File: src/rtl/uart_rx_fifo.sv
// Tagged first-word-fall-through receive buffer behind a UART receiver, with RTS flow control.
// Optional saturating drop/error statistics are built when UART_RX_FIFO_STATS_EN is defined.
module uart_rx_fifo #(
    parameter int DataBits        = 8,
    parameter int Depth           = 16,
    parameter int AlmostFullLevel = 12
) (
    input  logic                         clk,
    input  logic                         rst_n,
    input  logic [DataBits-1:0]          in_data,
    input  logic                         in_valid,
    input  logic                         in_break,
    input  logic                         in_error,
    output logic [DataBits-1:0]          out_data,
    output logic                         out_err,
    output logic                         out_brk,
    output logic                         out_valid,
    input  logic                         out_ready,
    output logic [$clog2(Depth+1)-1:0]   count,
    output logic                         full,
    output logic                         rts_n,
    output logic                         overflow,
    input  logic                         clear_overflow,
    output logic [15:0]                  drop_count,
    output logic [15:0]                  err_count
);

    localparam int AW = $clog2(Depth);
    localparam int PW = AW + 1;
    localparam int CW = $clog2(Depth + 1);
    localparam int EW = DataBits + 2;
    localparam logic [PW-1:0] AFL = PW'(AlmostFullLevel);

    typedef enum logic {
        LINE_OK  = 1'b0,
        IN_BREAK = 1'b1
    } brk_state_t;

    brk_state_t    state_q, state_d;
    logic [PW-1:0] wr_ptr, rd_ptr, wr_ptr_d, rd_ptr_d, count_d;
    logic [EW-1:0] mem [Depth];
    logic [EW-1:0] entry, head;
    logic          empty, pop, push_req, do_push, drop, brk_eff, err_eff;

    assign empty = (wr_ptr == rd_ptr);
    assign full  = (wr_ptr[AW] != rd_ptr[AW]) && (wr_ptr[AW-1:0] == rd_ptr[AW-1:0]);
    assign count = CW'(wr_ptr - rd_ptr);

    // Break collapse: only the first break pulse of a break run becomes an entry.
    always_comb begin
        state_d = state_q;
        brk_eff = 1'b0;
        case (state_q)
            LINE_OK: begin
                if (in_break) begin
                    brk_eff = 1'b1;
                    state_d = IN_BREAK;
                end
            end
            IN_BREAK: begin
                if (in_valid || in_error) state_d = LINE_OK;
            end
            default: state_d = LINE_OK;
        endcase
    end

    always_ff @(posedge clk or negedge rst_n) begin
        if (!rst_n) state_q <= LINE_OK;
        else        state_q <= state_d;
    end

    assign err_eff  = in_error & ~brk_eff;
    assign push_req = brk_eff | in_error | in_valid;
    assign entry    = brk_eff ? {1'b1, 1'b0, {DataBits{1'b0}}} : {1'b0, err_eff, in_data};

    // Handshake: the head transfers on any cycle where out_valid and out_ready are both high;
    // out_valid never waits on out_ready, and out_ready while empty has no effect.
    assign pop      = ~empty & out_ready;
    assign do_push  = push_req & (~full | pop);
    assign drop     = push_req & full & ~pop;
    assign wr_ptr_d = wr_ptr + PW'(do_push);
    assign rd_ptr_d = rd_ptr + PW'(pop);
    assign count_d  = wr_ptr_d - rd_ptr_d;

    always_ff @(posedge clk or negedge rst_n) begin
        if (!rst_n) begin
            wr_ptr   <= '0;
            rd_ptr   <= '0;
            rts_n    <= 1'b0;
            overflow <= 1'b0;
        end else begin
            wr_ptr <= wr_ptr_d;
            rd_ptr <= rd_ptr_d;
            rts_n  <= (count_d >= AFL);
            if (drop)                overflow <= 1'b1;
            else if (clear_overflow) overflow <= 1'b0;
        end
    end

    always_ff @(posedge clk) begin
        if (do_push) mem[wr_ptr[AW-1:0]] <= entry;
    end

    assign head      = mem[rd_ptr[AW-1:0]];
    assign out_valid = ~empty;
    assign out_data  = out_valid ? head[DataBits-1:0] : '0;
    assign out_err   = out_valid & head[DataBits];
    assign out_brk   = out_valid & head[DataBits+1];

`ifdef UART_RX_FIFO_STATS_EN
    logic [15:0] drop_q, err_q;

    always_ff @(posedge clk or negedge rst_n) begin
        if (!rst_n) begin
            drop_q <= '0;
            err_q  <= '0;
        end else begin
            if (drop && drop_q != 16'hFFFF)               drop_q <= drop_q + 16'd1;
            if (do_push && err_eff && err_q != 16'hFFFF)  err_q  <= err_q + 16'd1;
        end
    end

    assign drop_count = drop_q;
    assign err_count  = err_q;
`else
    assign drop_count = 16'h0;
    assign err_count  = 16'h0;
`endif

endmodule

File: config.mk
export PLATFORM = asap7
export DESIGN_NAME = uart_rx_fifo
export DESIGN_NICKNAME = d
export VERILOG_FILES = /design/src/rtl/uart_rx_fifo.sv
export SDC_FILE = /design/constraint.sdc
export NUM_CORES = 1
export LEC_CHECK = 0
export BUFFER_PORTS_ARGS = -buffer_cell BUFx2_ASAP7_75t_R
export CORE_MARGIN = 2
export CORE_UTILIZATION = 45
export CORNER = WC
export CTS_CLUSTER_SIZE = 16
export DETAILED_ROUTE_END_ITERATION = 12
export HOLD_SLACK_MARGIN = 12.0
export SLEW_MARGIN = 20
export SYNTH_ARGS = -nofsm -noshare
export SYNTH_HDL_FRONTEND = slang
export SYNTH_SLANG_ARGS = --single-unit
File: constraint.sdc
# times in ps, capacitances in fF
create_clock -name clk -period 945 [get_ports clk]
set_clock_uncertainty 10 [all_clocks]
set_input_delay 141.75 -clock clk [delete_from_list [all_inputs] [get_ports clk]]
set_output_delay 141.75 -clock clk [all_outputs]
set_load 0.5 [all_outputs]
==> impl_summary.md, run 1 <==
Clock tree
For the worst-skew pair, the clock arrives at the later sink with an insertion delay of 127 ps. The count of hold buffers inserted by post-cts repair is 1. The number of resized instances in the post-cts repair step is 0. The tree is rooted in a BUFx4_ASAP7_75t_R. In this run the deepest clock path goes through 2 buffers. The TritonCTS sink count is 173. The clock-pin slew on the worst setup and hold paths is 28 ps.

The post-CTS setup buffer count is 0. The number of CTS-inserted buffers is 17. The TritonCTS clock tree is built. The H-tree depth reported by CTS is 4.

Power
The clock network is responsible for 15.3% of the overall power. The internal portion of the total power is 0.692 mW. In this run the power density over the cells is 8020 mW/mm². The switching power summed over all nets is 0.371 mW. IR analysis of the VDD net gives a maximum drop of 2990 µV.

The power after layout is 1.06 mW. For this design the static power due to leakage is 1400 nW. Combinational logic is responsible for 48.8% of the overall power. Of the total power, the share spent switching nets is 34.9%. Per report_power, the sequential group accounts for 35.9% of the total.

Routing
The number of optimization iterations in the first detailed-route pass is 4. The count of unresolved DRC violations after routing is 0. The number of vias per cell is 7.34. Dividing the detail-routed wire length by the instance count gives 2.39 µm.

The routed length on M2 is 1.20 mm. Summed over all nets, wire length on M4 after detailed routing comes to 181 µm. The routed layout has 8534 vias. The detailed-routed wire length on M3 is 1.33 mm. After the first detailed-routing iteration, the DRC count stood at 227. The antenna violation net count after detailed routing is 0.

The routed design has 2.78 mm of wire.

Floorplan
The die width is 20.8 µm. The standard-cell row count is 61. The effective utilization at floorplan is 46.0%. The standard cell core area is 275 µm². Pin placement for this block handled 66 I/O pins.

The area of the die is 431 µm². The die extent in y is 20.8 µm.

Critical path
On the worst path, the slowest cell contributes a delay of 141 ps. The worst setup path is launched from a register. Of all nets on the critical path, the largest fanout is 74. The required arrival time at the worst endpoint is 793 ps. Traced cell by cell, the critical path runs through BUFx6f -> BUFx5 -> NAND2x1 -> OA211x2 -> OR3x1 -> AND3x1 -> OA21x2 -> BUFx2. For the worst flop-to-flop path, the logic depth is 9.

The critical path data arrival time is 721 ps. On the critical path, the stage with the largest delay is an instance of BUFx5_ASAP7_75t_R. The worst register-to-register path has a setup slack of 213 ps. The startpoint identified for the worst register-to-register timing path is rd_ptr[1]$_DFF_PN0_. The worst setup path is of the register to primary output kind. The worst setup path is captured at a primary output. The worst register-to-register path ends at rts_n$_DFF_PN0_.

Layout
The area overhead of the layout relative to synthesis is 4.93%. 0 antenna diodes ended up in the layout. Cells with a size suffix above 1 make up 21.7% of the layout.

The finished cells cover 133 µm². The fraction of the core area covered by cells at the end of the flow is 48.2%. The final non-filler cell total is 1162. For this run, the post-layout net count is 1045.

Logic synthesis
The area of the mapped netlist is 126 µm². The flip-flop and latch count after synthesis is 173. The cell count after synthesis is 1034. The distinct cell type count of the synthesized netlist is 33. After synthesis, the mean cell area works out to 0.122 µm². In the post-synthesis netlist, the biggest area contributors are DFFHQNx1_ASAP7_75t_R 37%, AO21x1_ASAP7_75t_R 11%, OA211x2_ASAP7_75t_R 7.7%. The largest total area in the synthesized netlist belongs to DFFHQNx1_ASAP7_75t_R. In the synthesized netlist, the cells that appear most often are 160 x AO21x1_ASAP7_75t_R, 160 x DFFHQNx1_ASAP7_75t_R, 110 x BUFx2_ASAP7_75t_R. Among all flip-flop cells after synthesis, the most frequent one is DFFHQNx1_ASAP7_75t_R. For this run, the number of Yosys warnings is 1. The fraction of post-synthesis cell area in the top cell type by area is 36.9%. For this run, asynchronously set or reset flops after synthesis account for 7.51%. The sequential element share of the synthesized area is 40.8%.

Run
Max-cap violations in this run came to 0.

GRT
The number of global-route vias before repair is 7357. The overall fraction of global-route tracks in use is 7.60%. The global-route wire length before repair is 4.13 mm. Entering global routing, the biggest net connects 75 pins. The residual overflow from global routing is 0.

Timing
Setup violations remaining at the end of the flow were counted as 0. The final cycle utilization of the critical path is 92.3%. After layout, the worst setup slack is 72.4 ps. The transition time at the pin with the least slew margin is 209 ps. The worst hold slack across all endpoints is 30.7 ps. Derived from the worst setup path, the maximum achievable clock frequency is 1.15 GHz. The final total negative setup slack is 0 ps. The worst slew slack as a fraction of its limit is 34.6%. Setup repair after global routing left no endpoint under its margin. The hold violation count in the final report was 0. The smallest clock period supported by the final layout is computed as 873 ps. The count of pins over their slew limit is 0.

Run status
The flow ran to the end, and the final reports show no timing, DRC or antenna violations.

Place
The post-placement cell count is 1130. The detailed-placement wirelength estimate is 1.75 mm. The area of placed instances is 127 µm².

The number of I/O port buffers is 33. The worst slack at placement is 213 ps. At the end of routability-driven placement, the weighted congestion stood at 0.545.

Hold path
The worst hold-check path type is primary input to asynchronous set/reset pin.
[sequential cells by signal, summed over array words and instances (netlist names)]
register	count
rts_n	1
mem	160
rd_ptr	5
state_q	1
wr_ptr	5
overflow	1
[cell families after synthesis]
| group | Yosys count | synth area share (%) |
|---|---|---|
| AO/OA/AOI/OAI | 269 | 21.1 |
| XOR/XNOR | 17 | 2.20 |
| adder cells (fa/ha/maj) | 6 | 0.738 |
| buffers and inverters | 213 | 10.4 |
| flip-flops | 173 | 40.8 |
| other | 2 | 0.0692 |
| AND/OR/NAND/NOR | 354 | 24.7 |
[placed cells by master (no fill, tap or decap), types with 2 or more instances in the layout]
cell type / n
AO21x1_ASAP7_75t_R: 160
DFFHQNx1_ASAP7_75t_R: 160
NOR2x1_ASAP7_75t_R: 106
INVx1_ASAP7_75t_R: 94
NAND2x1_ASAP7_75t_R: 94
OA211x2_ASAP7_75t_R: 83
AND3x1_ASAP7_75t_R: 81
OR3x1_ASAP7_75t_R: 45
BUFx2_ASAP7_75t_R: 45
TIELOx1_ASAP7_75t_R: 32
AND2x2_ASAP7_75t_R: 23
BUFx10_ASAP7_75t_R: 18
OA21x2_ASAP7_75t_R: 16
DFFASRHQNx1_ASAP7_75t_R: 13
TIEHIx1_ASAP7_75t_R: 13
XNOR2x2_ASAP7_75t_R: 9
XOR2x2_ASAP7_75t_R: 4
MAJx2_ASAP7_75t_R: 4
INVx6_ASAP7_75t_R: 4
XOR2x1_ASAP7_75t_R: 3
AO32x1_ASAP7_75t_R: 3
INVx3_ASAP7_75t_R: 3
BUFx24_ASAP7_75t_R: 3
INVx2_ASAP7_75t_R: 2
OR5x2_ASAP7_75t_R: 2
OAI22x1_ASAP7_75t_R: 2
AOI21x1_ASAP7_75t_R: 2
FAx1_ASAP7_75t_R: 2
BUFx3_ASAP7_75t_R: 2
BUFx5_ASAP7_75t_R: 2
[how the worst max path moves through the flow]
| stage | from | endpoint | slack, ps |
|---|---|---|---|
| floorplan | wr_ptr[1]$_DFF_PN0_ | rts_n$_DFF_PN0_ | 274 |
| global placement | rd_ptr[0]$_DFF_PN0_ | out_data[2] | 217 |
| detailed placement | rd_ptr[0]$_DFF_PN0_ | out_data[2] | 213 |
| CTS | rd_ptr[0]$_DFF_PN0_ | out_data[2] | 72 |
| global route | rd_ptr[0]$_DFF_PN0_ | out_data[0] | 50 |
| finish | rd_ptr[0]$_DFF_PN0_ | out_data[0] | 72 |
[metal layers]
metal / vias up / global-route usage [%] / part of all wire (%)
M1: 3333 / - / -
M2: 4706 / 18.4 / 43
M3: 416 / 15.2 / 48
M4: 79 / 1.62 / 6.5
M5: 0 / 1.76 / 2.3
M6: 0 / 0 / 0
M7: - / 0 / 0
[final cells by class]
cell class / instances / area, µm²
Fill cell: 1455 / 142
Sequential cell: 173 / 51.6
Tie cell: 45 / 1.97
Clock inverter: 8 / 0.787
Inverter: 96 / 4.23
Multi-Input combinational cell: 646 / 61.5
Tap cell: 122 / 3.56
Timing Repair Buffer: 49 / 3.76
Clock buffer: 23 / 5.16
[worst max-delay path: cells and delay by family (launching register included)]
| kind | cells | cell delay, ps |
|---|---|---|
| AOI/OAI and AO/OA | 2 | 102 |
| buffers and inverters | 3 | 259 |
| DFF | 1 | 97 |
| and+or+nand+nor | 3 | 108 |
[power groups by stage]
stage / sequential, mW / clock [mW] / combinational [mW]
6_report: 0.382 / 0.163 / 0.519
4_1_cts: 0.382 / 0.165 / 0.520
3_3_place_gp: 0.389 / 0 / 0.516
2_1_floorplan: 0.380 / 0 / 0.461
5_1_grt: 0.387 / 0.169 / 0.546
3_5_place_dp: 0.388 / 0 / 0.518
Note: power is estimated with default switching activity, not from simulation.
==> run 2: changes to the inputs <==
Settings changed: CORE_MARGIN 2 to 1, PLACE_DENSITY set to 0.67.
Clock period 945 ps to 760 ps, I/O delays scaled along.
==> run 2 against run 1 <==
Against the previous run: non-clock buffer count grew 11; final area grew 0.74%; sequential power grew 23%; flip-flop and latch count is the same; largest power group unchanged.
==> impl_summary.md, run 2 (synthesis gave the netlist of run 1 again) <==
Routing
The number of vias per cell is 7.36. The detail route stage leaves a number of antenna-violating nets equal to 0. The number of vias in the routed layout is 8638. The detailed-routed wire length on M3 is 1.26 mm. The mean routed wirelength per cell is 2.23 µm.

Before antenna repair, the detailed router went through 4 iterations. The routed length on M2 is 1.07 mm. The count of unresolved DRC violations after routing is 0.

The routed design uses 221 µm of M4 wire. For this block, the routed nets add up to 2.62 mm of wire. In this run, the number of DRC markers left after iteration 0 of detailed routing was 290.

Clock tree
The post-CTS setup buffer count is 0. The number of clock buffers added by TritonCTS is 17. The clock-pin slew on the worst setup and hold paths is 26 ps. No sink is reached through more buffers than the 2 on the longest clock path. The tree built by TritonCTS fans out to 173 sinks.

CTS built an H-tree with a depth of 4. Clock tree synthesis selected as its root buffer the cell BUFx4_ASAP7_75t_R. The later pin in the worst-skew pair is clocked with a latency of 126 ps. TritonCTS built the clock tree.

Timing
Setup violations remaining at the end of the flow were counted as 0. The count of pins over their slew limit is 0. The worst slew slack as a fraction of its limit is 24.2%. The transition time at the pin with the least slew margin is 243 ps. Counting I/O delays and the setup requirement, the final critical path takes 746 ps. Setup repair after global routing left no endpoint under its margin. After routing, the total negative slack on setup checks comes to 0 ps.

The hold violation count in the final report is 0. Derived from the worst setup path, the maximum achievable clock frequency is 1.34 GHz. The worst path uses 98.1% of the clock period.

GRT
Global routing used 9.11% of the available tracks. The first global-routing pass estimated 4.01 mm of wire. For this run the aggregate overflow at the end of global routing stands at 0. Entering global routing, the biggest net connects 79 pins.

The number of global-route vias before repair is 7609.

Layout
The number of flip-flops in the largest register is 160. The repair_antennas step left the layout with diodes totalling 0. Excluding fillers, the count of instances in the completed layout stands at 1174.

The top cell types in the final layout, fill and taps aside, are 160 x AO21x1_ASAP7_75t_R, 160 x DFFHQNx1_ASAP7_75t_R, 106 x NOR2x1_ASAP7_75t_R. The count of filler cells inserted in the layout is 1428. The net count of the finished layout is 1056. Relative to the synthesized area, the layout overhead comes to 5.70%.

The share of layout cells above drive strength 1 is 22.5%. Cells fill 48.6% of the core in the end.

Critical path
For this run, the slowest stage of the critical path takes 119 ps. The sort of element at the end of the critical path is a primary output. The required arrival time at the worst endpoint is 636 ps.

Traced cell by cell, the critical path runs through BUFx6f -> OA211x2 -> OR3x1 -> AND3x1 -> OA21x2 -> BUFx2. Among all stages on the critical path, the largest delay is contributed by DFFASRHQNx1_ASAP7_75t_R. The critical path in this run is classified as register to primary output.

STA puts the critical path data arrival time at 622 ps. The top fanout value on the critical path is 78. Together, buffers and inverters on the worst path number 2. The kind of launch point of the worst setup path is a register. Broken down by cell family, the worst path's largest delay share belongs to compound AO/OA/AOI/OAI gates.

Power
The total power density per cell area is 9870 mW/mm². The peak supply drop is 4990 µV. Summed over all cells, the static leakage comes to 1410 nW.

Floorplan
Once the floorplan was initialized, standard cells occupied 46.0% of the core. The top-level I/O count is 66. The die is 18.8 µm wide. In this run the core area contains 61 standard-cell rows. The die extent in y is 18.8 µm. The area of the die is 352 µm². The standard cell core area is 275 µm².

Hold path
The worst hold-check path type is primary input to asynchronous set/reset pin.

Place
At the end of routability-driven placement, the weighted congestion stood at 0.553. The number of I/O port buffers is 33. The post-placement cell count is 1137.

The detailed-placement wirelength estimate is 1.69 mm.

Run
Max-cap violations in this run came to 0.

Run status
The flow ran to the end, and the final reports show no timing, DRC or antenna violations.
==> run 2: layout make-up <==
class                      instances  area [µm²]  share of cell area (%)
inverter                          96        4.21                    3.15
clock buffer                      21        4.52                    3.38
timing repair buffer              60        4.64                    3.47
tie                               45        1.97                    1.47
tap                              122        3.56                    2.66
multi-input combinational        646        61.5                    46.1
clock inverter                    11        1.55                    1.16
sequential                       173        51.6                    38.6
==> run 2: worst min-delay path: stages <==
cell and delay [ps]:
BUFx2_ASAP7_75t_R 19, BUFx2_ASAP7_75t_R 23, BUFx2_ASAP7_75t_R 55
==> run 2: per-stage QoR <==
stage | setup WS [ps] | total power [mW] | area [µm²] | hold slack [ps]
2_1_floorplan | 89.4 | 1.05 | 128 | 75.8
3_3_place_gp | 122 | 1.12 | 127 | 86.3
3_5_place_dp | 115 | 1.13 | 127 | 86.6
4_1_cts | 16.9 | 1.32 | 134 | 25.7
5_1_grt | 3.21 | 1.36 | 134 | 23.5
6_report | 14.3 | 1.32 | 134 | 26.8
==> run 2: path summary, 6_finish.rpt <==
path | startpoint | endpoint | slack, ps | cells after the start
worst min-delay path | rst_n | wr_ptr[4]$_DFF_PN0_ | 27 | 3
min in group clk | in_error | state_q$_DFF_PN0_ | 33 | 4
worst min register to register | mem[13][4]$_DFFE_PP_ | mem[13][4]$_DFFE_PP_ | 87 | 2
worst max-delay path | rd_ptr[0]$_DFF_PN0_ | out_data[1] | 14 | 6
max in group asynchronous | rst_n | rd_ptr[1]$_DFF_PN0_ | 674 | 3
worst max register to register | wr_ptr[0]$_DFF_PN0_ | rts_n$_DFF_PN0_ | 101 | 9
==> run 2: where the power goes <==
part           total, mW  internal, mW  switching, mW
Clock              0.193         0.106         0.0873
Combinational      0.657         0.342          0.314
Sequential         0.468         0.404         0.0636
Total               1.32         0.852          0.465
==> run 2: metal layers <==
metal	GRT usage, %	vias up	share of wire, %
M1	-	3355	-
M2	22.2	4714	41
M3	18.1	491	48
M4	2.06	78	8.4
M5	2.07	0	2.6
M6	0	0	0
M7	0	-	0
==> run 2: what timing repair did <==
| action | CTS | global route |
|---|---|---|
| gates resized for setup | 0 | 1 |
| hold buffers | 5 | 0 |
| endpoints found under the setup margin | 0 | 9 |
| hold endpoints to repair | 15 | 0 |
==> run 3: changes to the inputs <==
Settings changed: CAP_MARGIN set to 20, PLACE_DENSITY 0.67 to unset.
Clock period 760 ps to 740 ps, I/O delays scaled along.
==> run 3 against run 2 <==
Against the previous run: sequential power rose by 3%; flip-flop and latch count did not move; clock power fell by 2%; highest routed layer unchanged; largest cell class unchanged; worst hold slack got worse by 1.6 ps; die area did not move; global-route usage rose by 0.36 points.
==> impl_summary.md, run 3 (synthesis gave the netlist of run 1 again) <==
GRT
Global routing used 22.7% of the available M2 tracks. The number of global-route vias before repair was 7661. For this run, global-route usage on M4 was measured as 2.04%. The residual overflow from global routing is 0. After global routing, the most crowded layer is M2.

The global-route wire length before repair is 4.10 mm. For this run, global-route usage on M3 was measured as 19.1%. The overall fraction of global-route tracks in use is 9.47%.

The largest net degree at the start of global routing is 57.

Critical path
Among cell families on the critical path, the largest total delay comes from buffers and inverters. The signal on the critical path passes through BUFx10 -> BUFx10 -> NAND2x1 -> OA211x2 -> OR3x1 -> AND3x1 -> OA21x2 -> BUFx2. The master of the slowest instance on the critical path is DFFASRHQNx1_ASAP7_75t_R. The number of buffers and inverters on the critical path is 3. Data on the critical path arrives at its endpoint at 597 ps. Of all nets on the critical path, the largest fanout is 43. Data on the critical path is required at its endpoint by 619 ps. The kind of launch point of the worst setup path is a register. By startpoint and endpoint, the worst setup path is classified as register to primary output. The delay of the slowest critical-path stage is 99 ps. Among the stages of the critical path, the cell type that occurs most often is BUFx10_ASAP7_75t_R. The worst setup path is captured at a primary output.

Clock tree
Clock latency on the worst-skew pair, taken at its later pin, is 127 ps. TritonCTS built the clock tree. The buffer cell driving the clock tree root is BUFx4_ASAP7_75t_R.

The H-tree depth reported by CTS is 4. The clock-pin slew on the worst setup and hold paths is 27 ps. The number of CTS-inserted buffers is 17.

Counting along the longest clock path gives a buffer depth of 2. Clock tree synthesis found a total of 173 sinks.

Layout
The total area of multi-input combinational cells is 61.5 µm². The register with the most flip-flops in the layout has 160 of them. In the layout the commonest cells are 160 x AO21x1_ASAP7_75t_R, 160 x DFFHQNx1_ASAP7_75t_R, 106 x NOR2x1_ASAP7_75t_R. The net count of the finished layout is 1064. The share of layout cells above drive strength 1 is 23.2%. The total inserted antenna cells is 0. The area taken by flip-flops and latches is 51.6 µm². The area overhead of the layout relative to synthesis is 6.91%. The count of filler cells inserted in the layout is 1465.

Timing
The worst path uses 97.0% of the clock period. Adding up every negative setup slack in the final design gives 0 ps. The transition time at the pin with the least slew margin is 172 ps. Setup slack on the critical path of the routed design comes to 21.9 ps. The hold violation count in the final report came to 0. The count of final setup violators is 0. The worst slew slack as a fraction of its limit is 46.2%.

The clock period could shrink to 718 ps. The count of pins over their slew limit is 0. Setup repair after global routing left no endpoint under its margin.

The maximum clock frequency is 1.39 GHz.

Hold path
The min-delay analysis places its worst path in the category primary input to asynchronous set/reset pin.

Run status
The run finished with clean final reports.

Power
The internal power summed over all cells is 0.868 mW. The sequential power share is 35.5%. The switching power summed over all nets is 0.484 mW. In this run switching power makes up 35.8% of total power. Combinational logic burns 50.6% of the power.

The total power density per cell area is 10000 mW/mm². The peak supply drop is 4520 µV. The analysis attributes to cell leakage a power of 1430 nW.

The power share of the clock group is 14.0%.

Floorplan
The standard cell core area is 275 µm². The initialized floorplan defines 61 standard-cell rows. The die width is 18.8 µm. The area of the die is 352 µm². From bottom edge to top edge, the die measures 18.8 µm. For this design the top-level I/O count stands at 66. The initial utilization of the core area, before any placement, comes to 46.0%.

Place
Routability-driven placement finished with a final weighted congestion of 0.561. Once detailed placement completed, the half-perimeter wirelength came to 1.75 mm. Timing analysis after detailed placement gives a worst setup slack of 97.0 ps.

The number of I/O port buffers is 33.

Routing
After detailed routing, the average wire length per cell comes to 2.30 µm. Summed over all layers, the routed wires come to 2.72 mm. Using the TritonRoute via totals, the vias-per-cell ratio works out to 7.27.

For this block, the initial DRC count from the detailed router was 245. The number of optimization iterations in the first detailed-route pass is 4. The count of unresolved DRC violations after routing is 0.

The antenna violation net count after detailed routing is 0. Detailed routing inserted a total of 8589 vias.

Run
The max-cap check violation count is 0.
-- run 3: per-layer routing --
metal  up-vias  share of wire, %  wire (µm)
M1        3372                 -          -
M2        4783                42       1150
M3         370                49       1330
M4          64               6.3        172
M5           0               2.5         69
M6           0                 0          0
M7           -                 0          0
-- run 3: repair_timing --
item	CTS	global route
hold buffers	5	0
hold endpoints to repair	15	0
gates cloned	0	1
resized for setup	12	5
setup buffers	0	2
setup endpoints to repair	11	11
-- run 3: worst paths after layout --
| check | cells after the start | slack, ps | start | end |
|---|---|---|---|---|
| setup / recovery | 8 | 22 | rd_ptr[0]$_DFF_PN0_ | out_data[2] |
| hold / removal | 3 | 25 | rst_n | rd_ptr[2]$_DFF_PN0_ |
| setup reg to reg | 10 | 67 | rd_ptr[1]$_DFF_PN0_ | rts_n$_DFF_PN0_ |
| hold reg to reg | 2 | 87 | mem[7][5]$_DFFE_PP_ | mem[7][5]$_DFFE_PP_ |
| max in group asynchronous | 3 | 656 | rst_n | rd_ptr[1]$_DFF_PN0_ |
| min in group clk | 4 | 27 | clear_overflow | overflow$_DFFE_PN0P_ |
-- run 3: power by group through the flow --
stage	Clock [mW]	Sequential [mW]	Combinational [mW]
CTS	0.191	0.481	0.680
detailed placement	0	0.489	0.674
finish	0.189	0.480	0.685
floorplan	0	0.485	0.589
global route	0.199	0.486	0.720
global placement	0	0.489	0.672
-- run 3: final cells by class --
cell class | count | share of cell area [%]
tap | 122 | 2.63
clock inverter | 14 | 1.89
multi-input combinational | 646 | 45.6
timing repair buffer | 68 | 4.34
clock buffer | 18 | 2.82
inverter | 96 | 3.13
tie | 45 | 1.46
sequential | 173 | 38.2
-- run 3: stage by stage --
step                cells  utilization [%]  total power [mW]  hold slack [ps]  area, µm²
floorplan            1077                -              1.07             72.8        128
global placement     1142             46.4              1.16             86.4        128
detailed placement   1142             46.4              1.16             86.7        128
CTS                  1179             49.0              1.35             21.0        135
global route         1182             49.2              1.41             18.6        135
finish               1182             49.2              1.35             25.2        135
-- run 3: worst register-to-register path, delay by kind of cell, from the launching register on --
| family | cells | stage delay (ps) |
|---|---|---|
| compound gates | 3 | 111 |
| xor+xnor | 3 | 157 |
| buf+inv | 1 | 44 |
| flops | 1 | 106 |
| simple gates | 3 | 213 |
